**src/rtl/cic_pkg.sv**
```systemverilog
// Shared sizing, legality checks and output rounding for the CIC decimator.
package cic_pkg;

  // Widest accumulator the legal parameter range can produce (16 + 6*8), plus
  // headroom so the rounding offset can never overflow before the shift.
  localparam int WIDE = 66;

  function automatic int growth_f(input int r, input int n);
    return n * $clog2(r);
  endfunction

  function automatic int wacc_f(input int w_din, input int r, input int n);
    return w_din + growth_f(r, n);
  endfunction

  function automatic bit r_ok(input int r);
    return (r >= 2) && (r <= 256) && ((r & (r - 1)) == 0);
  endfunction

  function automatic bit n_ok(input int n);
    return (n >= 1) && (n <= 6);
  endfunction

  // Round half up, drop the CIC gain bits, then clamp to a w_out-bit signed range.
  function automatic logic signed [WIDE-1:0] round_sat(input logic signed [WIDE-1:0] x,
                                                       input int growth,
                                                       input int w_out);
    logic signed [WIDE-1:0] one;
    logic signed [WIDE-1:0] r;
    logic signed [WIDE-1:0] hi;
    logic signed [WIDE-1:0] lo;
    one = {{(WIDE-1){1'b0}}, 1'b1};
    r   = (x + (one <<< (growth - 1))) >>> growth;
    hi  = (one <<< (w_out - 1)) - one;
    lo  = ~hi;
    if (r > hi)      return hi;
    else if (r < lo) return lo;
    else             return r;
  endfunction

endpackage

```
**src/rtl/cic_comb_stage.sv**
```systemverilog
// One comb (differentiator) stage: y = x - previous x, one register stage,
// advancing only on a valid decimated sample.
module cic_comb_stage
  import cic_pkg::*;
#(
  parameter int W = 40
) (
  input  logic                clk,
  input  logic                rst,
  input  logic                in_val,
  input  logic signed [W-1:0] x,
  output logic                out_val,
  output logic signed [W-1:0] y
);

  logic signed [W-1:0] x_dly;

  // Differentiate against the previous decimated sample; wraps modulo 2^W.
  always_ff @(posedge clk) begin
    if (rst) begin
      x_dly   <= '0;
      y       <= '0;
      out_val <= 1'b0;
    end else begin
      out_val <= in_val;
      if (in_val) begin
        y     <= x - x_dly;
        x_dly <= x;
      end
    end
  end

endmodule

```
**src/rtl/cic_dec.sv**
```systemverilog
// N-stage CIC decimator by R with unity-gain rounded/saturated output.
module cic_dec
  import cic_pkg::*;
#(
  parameter int R      = 64,
  parameter int N      = 4,
  parameter int W_DIN  = 16,
  parameter int W_DOUT = 16
) (
  input  logic                     clk,
  input  logic                     rst,
  input  logic signed [W_DIN-1:0]  din,
  input  logic                     din_val,
  output logic signed [W_DOUT-1:0] dout,
  output logic                     dout_val
);

  localparam int GROWTH = growth_f(R, N);
  localparam int WACC   = wacc_f(W_DIN, R, N);
  localparam int CW     = $clog2(R);

  if (!r_ok(R)) begin : g_bad_r
    $error("cic_dec: R must be a power of two in 2..256");
  end
  if (!n_ok(N)) begin : g_bad_n
    $error("cic_dec: N must be in 1..6");
  end

  logic signed [WACC-1:0] integ [N];
  logic [CW-1:0]          cnt;
  logic                   dec_stb;
  logic signed [WACC-1:0] samp;
  logic                   samp_val;
  logic signed [WACC-1:0] c_dat [N+1];
  logic [N:0]             c_val;

  // Integrator cascade; each stage adds the previous stage's registered value.
  always_ff @(posedge clk) begin
    if (rst) begin
      for (int k = 0; k < N; k++) integ[k] <= '0;
    end else if (din_val) begin
      integ[0] <= integ[0] + WACC'(din);
      for (int k = 1; k < N; k++) integ[k] <= integ[k] + integ[k-1];
    end
  end

  // Count accepted samples; strobe once per R and capture the last integrator.
  always_ff @(posedge clk) begin
    if (rst) begin
      cnt      <= '0;
      dec_stb  <= 1'b0;
      samp     <= '0;
      samp_val <= 1'b0;
    end else begin
      if (din_val) cnt <= cnt + 1'b1;
      dec_stb  <= din_val && (cnt == CW'(R - 1));
      samp_val <= dec_stb;
      if (dec_stb) samp <= integ[N-1];
    end
  end

  assign c_dat[0] = samp;
  assign c_val[0] = samp_val;

  for (genvar k = 0; k < N; k++) begin : g_comb
    cic_comb_stage #(.W(WACC)) u_comb (
      .clk     (clk),
      .rst     (rst),
      .in_val  (c_val[k]),
      .x       (c_dat[k]),
      .out_val (c_val[k+1]),
      .y       (c_dat[k+1])
    );
  end

  // Remove the R^N gain with rounding, clamp, and present a one-cycle strobe.
  always_ff @(posedge clk) begin
    if (rst) begin
      dout     <= '0;
      dout_val <= 1'b0;
    end else begin
      dout_val <= c_val[N];
      if (c_val[N]) dout <= W_DOUT'(round_sat(WIDE'(c_dat[N]), GROWTH, W_DOUT));
    end
  end

endmodule
```
**config.mk**
```make
export PLATFORM = ihp-sg13g2
export DESIGN_NAME = cic_dec
export DESIGN_NICKNAME = d
export VERILOG_FILES = /design/src/rtl/cic_pkg.sv /design/src/rtl/cic_comb_stage.sv /design/src/rtl/cic_dec.sv
export SDC_FILE = /design/constraint.sdc
export NUM_CORES = 2
export LEC_CHECK = 0
export ABC_AREA = 1
export BUFFER_PORTS_ARGS = -buffer_cell sg13g2_buf_2
export CAP_MARGIN = 10
export CORE_MARGIN = 30
export CORE_UTILIZATION = 50
export DETAILED_ROUTE_END_ITERATION = 6
export HOLD_SLACK_MARGIN = 0.08
export PLACE_DENSITY = 0.77
export REMOVE_ABC_BUFFERS = 1
export SETUP_SLACK_MARGIN = 0.5
export SYNTH_ARGS = -nofsm -noshare
export SYNTH_HDL_FRONTEND = slang
export SYNTH_SLANG_ARGS = --single-unit
```
**constraint.sdc**
```tcl
create_clock -name clk -period 2.3 [get_ports clk]
set_input_delay 0.23 -clock clk [delete_from_list [all_inputs] [get_ports clk]]
set_output_delay 0.23 -clock clk [all_outputs]
set_load 0.1 [all_outputs]
```
======== Word-level counts from Yosys, hierarchy flattened ========
Memory sizes are Yosys's and may differ from the RTL's.
Index checks and enable logic that the tools add are counted.
word-level totals
  word-level logic and storage cells ...... 48
  output and inout bits ................... 17
  flip-flop bits (word level) ............. 389
  memory bits (read-only) ................. 0
  RAM bits ................................ 160
  memories kept ........................... 1
  latch bits .............................. 0
  input port bits ......................... 19
memories
  name   words  bits a word  read ports  clocked after memory_dff  write ports  RTL line       source
  integ  4      40           4           0                         4            cic_dec.sv:29  logic signed [WACC-1:0] integ [N];
cells by class
  shifts and indexed selects .............. 0
  multiply operators ...................... 0
  reductions and logical operators ........ 1
  equality and inequality tests ........... 1
  add/sub/neg operators ................... 10
  $lt $le $gt $ge ......................... 2
  bitwise logic cells ..................... 4
  multiplexer cells ....................... 11
  div/mod/pow operators ................... 0
operators by type and width
  kind                      count
  $mux W40                  4
  $sub A40 B40 Y40          4
  $add A40 B40 Y40          3
  $add A40 B25 Y41 const B  1
  $add A40 B16 Y40          1
  $mux W16                  2
  $gt A17 B16 Y1 const B    1
  $lt A17 B16 Y1 const B    1
  $add A6 B1 Y6 const B     1
  $eq A6 B6 Y1 const B      1
  $mux W1                   5
  $or A1 B1 Y1              4
  $logic_and A1 B1 Y1       1

======== Logic depth before layout (Yosys ltp) ========
  word-level depth ........................ 4
  mapped depth ............................ 34
  gate-level depth less buffers ........... 34

======== By module ========
Synthesis repeated with hierarchy kept, for this count alone.
unflattened totals
  cell total of the unflattened synthesis .. 5491
  area, all modules ....................... 69040.6 um^2
by module, submodules not included
  module          seq. area each (um^2)  cells an instance  area each (um^2)  instances
  cic_comb_stage  3968.1                 720                9495.4            4
  cic_dec         11022.5                2611               31058.8           1

======== Worst setup path before layout ========
Ideal clock, no wire load.
  path type ............................... reg-to-reg
  from .................................... memory integ[1][0] (netlist bit)
  to ...................................... memory integ[1][37] (netlist bit)
  setup time .............................. 122 ps
  arrival ................................. 2050 ps
  buffers on the path ..................... 1
  setup slack ............................. 127 ps
  stages on the path, launching flop included .. 27
  cells stage by stage .................... dfrbpq_1 > buf_16 > nand2_2 > o21ai_1 > o21ai_1 > o21ai_1 > nand3_1 > nand2_2 > nand3_1 > nand2_2 > nand3_1 > nand2_2 > nand3_1 > nand2_2 > nand2_2 > nand2_2 > nand2_2 > nand2_2 > nand2_2 > o21ai_1 > nand2_2 > nand2_2 > nand3_1 > nand2b_2 > nand2_1 > nand2_2 > o21ai_1
RTL lines
  element          RTL line
  start, declared  cic_dec.sv:29

==> out/summary.txt <==
===============================================================================
Cell type with the highest occurrence count on the critical path   sg13g2_buf_1
Element type at the critical path end                                      flop
Period utilization                                                         1.27
Cells on worst reg2reg path                                                  30
Flip-flop and latch area                                           25,800 sq um
Vias in the first global route                                           34,300
Number of standard cells after synthesis                                  5,307
Startpoint class of the critical path                                      flop
Initial antenna violation count                                               0
Summed instance area of the synthesized netlist                    65,400 sq um
R2r endpoint                                                        integ[1][7]
Setup repair after global routing missed its margin                         yes
Final hold violation count                                                    0
Share of cells above drive strength 1                                     0.119
Clock tree from TritonCTS                                                  done
Initial Utilization                                                       0.504
Final global-route overflow total                                             0
Max-cap check violation count                                                 0
Max-fanout violation count                                                    1
Number of buffers created by CTS                                             83
VDD IR-drop max                                                       14,500 uV
Hold Path Origin                                                        din_val
Final count of pins violating max slew                                        0
Via count                                                                37,500
Cell leakage power                                                      3580 nW
Slowest cell on the critical path                                  sg13g2_dfrbpq_2
Largest stage delay on the critical path                                0.22 ns
Via-per-instance ratio                                                     5.57
Number of nets still failing antenna checks after routing                     0
Most used flip-flop cell after synthesis                           sg13g2_dfrbpq_1
Synth Area per Inst                                                  12.3 sq um
CP Class                                                                reg2reg
Clock H-tree levels                                                           4
WL per Instance                                                         18.8 um
GR Util All Layers                                                       0.0855
Status                                                             finished with violations
Placer Congestion                                                         0.471
Min cycle time layout                                                   2.91 ns
Power Density                                                       294 nW/um^2
Width of the die                                                         422 um
Drt total wl                                                             127 mm
Slew at the pin closest to its max-slew limit                          0.599 ns
Number of flip-flops and latches in the synthesized netlist                 526
Endpoint with the worst hold slack                                  integ[2][0]
Violation count after the first detailed-routing iteration                2,328
Critical path peak fanout                                                     4
Commonest cells after routing, fill and taps aside                 sg13g2_buf_1 (941), sg13g2_inv_1 (742), sg13g2_nand2_1 (661)
Slew headroom                                                             0.761
Setup ws final                                                        -0.610 ns
Layout Nets                                                               6,740
Critical R2R Launch                                                 integ[1][1]
Taps Inserted                                                                 0
Endpoint required time on the critical path                             2.52 ns
Fmax                                                                    344 MHz
Worst R2R Setup Slack                                                  -0.61 ns
Data arrival time of the critical path                                  3.13 ns
Wire length of the first global-routing pass                             196 mm
Total die area                                                     178,000 sq um
Post-synthesis sequential area ratio                                      0.394
Number of placement rows                                                     95
Number of warning messages in the yosys log                                   1
DRC Markers                                                                   0
Pwr Total                                                               23.7 mW
Maximum root-to-sink buffer count                                             3
Clock-pin slew on the worst setup and hold paths                        0.03 ns
Area growth from synthesis to final layout                                23.6%
Port bufs                                                                    35
Worst min path class                                                     in2reg
Area of the core                                                   130,000 sq um
Count of distinct cell types in the synthesized netlist                      34
Post-route clock skew                                                 0.0148 ns
Total inserted antenna cells                                                  0
Clock insertion delay at the later pin of the skew report               0.34 ns
Fill cells                                                                6,534
CTS Root Cell                                                      sg13g2_buf_16
Die outline height                                                       422 um
Count of endpoints failing setup in the final report                         86
Sink Count                                                                  526
Violated checks                                                    fanout limit, setup timing
Most common cell after layout, fill and taps aside                 sg13g2_buf_1
Router iterations before antenna repair                                       5
Number of primary I/O pins                                                   36
Sum of net half-perimeters after detailed placement                     80.3 mm
Pin count of the biggest net entering global routing                         17
Area of the multi-input gates                                      33,900 sq um
Utilization after layout                                                  0.623
Number of instances on the worst hold path                                    3
===============================================================================
==> sequential cells by signal, summed over array words and instances (netlist names) <==
name / cells
g_comb.u_comb.x_dly: 160
g_comb.u_comb.out_val: 4
dout_val: 1
samp: 40
dec_stb: 1
integ: 160
samp_val: 1
g_comb.u_comb.y: 137
cnt: 6
dout: 16
==> how the worst max path moves through the flow <==
stage / startpoint / end / slack [ns] / cells after the start
after detailed placement: integ[1][0] / integ[2][38] / -0.08 / 30
after global placement: din[1] / integ[0][39] / -0.06 / 29
final: integ[1][1] / integ[1][7] / -0.61 / 30
after CTS: integ[1][0] / integ[2][10] / -0.02 / 31
after global routing: integ[2][1] / integ[3][39] / -0.72 / 32
after floorplan: rst / integ[2][4] / -6.49 / 5
==> where the power goes <==
group	switching (mW)	internal, mW	total (mW)
sequential	0.197	12.7	12.9
clock	2.86	6.12	8.98
combinational	1.20	0.658	1.86
==> synth_stat cells, types with 6 or more instances <==
cell | count | area, sq um
sg13g2_buf_16 | 8 | 363
sg13g2_inv_1 | 764 | 4160
sg13g2_nand2_1 | 921 | 6680
sg13g2_a21o_1 | 12 | 152
sg13g2_dfrbpq_1 | 526 | 25800
sg13g2_inv_2 | 11 | 79.8
sg13g2_nand2_2 | 121 | 1320
sg13g2_and2_1 | 29 | 263
sg13g2_nor2_1 | 684 | 4960
sg13g2_a221oi_1 | 25 | 363
sg13g2_or2_1 | 11 | 99.8
sg13g2_nor4_1 | 6 | 65.3
sg13g2_nor2b_1 | 133 | 1210
sg13g2_nand2b_2 | 10 | 145
sg13g2_nor3_1 | 43 | 390
sg13g2_xnor2_1 | 154 | 2240
sg13g2_a22oi_1 | 90 | 976
sg13g2_nand3b_1 | 10 | 127
sg13g2_nand3_1 | 164 | 1490
sg13g2_buf_2 | 8 | 72.6
sg13g2_o21ai_1 | 525 | 4760
sg13g2_a21oi_1 | 583 | 5290
sg13g2_nand2b_1 | 94 | 853
sg13g2_buf_8 | 14 | 330
sg13g2_xor2_1 | 76 | 1100
sg13g2_buf_1 | 268 | 1950
==> timing repair <==
| item | 4_1_cts | 5_1_grt |
|---|---|---|
| pin swaps | 70 | 94 |
| gates resized for setup | 213 | 311 |
| endpoints found under the hold margin | 3 | 0 |
| setup buffers | 497 | 171 |
| setup endpoints to repair | 188 | 232 |
| hold buffers | 3 | 0 |
==> metal layers <==
metal   part of all wire  wire length (um)  global-route usage  vias to the layer above
Metal4             0.096             12200             0.00920                       38
Metal3              0.36             45200               0.115                     1772
Metal1                 -                 -                   -                    19500
Metal2              0.55             69300               0.230                    16200
Metal5            0.0010               132                   0                        -
==> through the flow <==
step	worst slack (ns)	area [sq um]	cells	TNS [ns]	hold slack, ns
2_1_floorplan	-6.49	66400	5529	-1409.67	0.264
3_3_place_gp	-0.0562	69700	5965	-0.0944	0.279
3_5_place_dp	-0.0770	69700	5965	-0.891	0.286
4_1_cts	-0.0175	78500	6563	-0.0353	0.0947
5_1_grt	-0.720	80900	6734	-41.85	0.110
6_report	-0.610	80900	6734	-25.12	0.167
==> cell type report <==
class,instances,area share
timing repair buffer,1107,0.106
clock inverter,1,0.0000898
inverter,775,0.0532
tie,526,0.0472
clock buffer,97,0.0544
multi-input combinational,3702,0.420
sequential,526,0.319
==> cells by family (layout without fill, tap and decap cells) <==
kind of cell / after synthesis / after routing / share of synthesized area
other: 1 / 526 / 0.000111
buffers and inverters: 1078 / 1980 / 0.107
XOR/XNOR: 230 / 230 / 0.0510
flip-flops: 526 / 526 / 0.394
AND/OR/NAND/NOR: 2236 / 2236 / 0.271
AO/OA/AOI/OAI: 1236 / 1236 / 0.177
==> critical path: cells and delay by family (launching register included) <==
family | cells | cell delay, ns
buffers and inverters | 21 | 1.64
and+or+nand+nor | 5 | 0.48
AOI/OAI and AO/OA | 4 | 0.44
DFF | 1 | 0.22
Power figures use the tool's default switching activity.
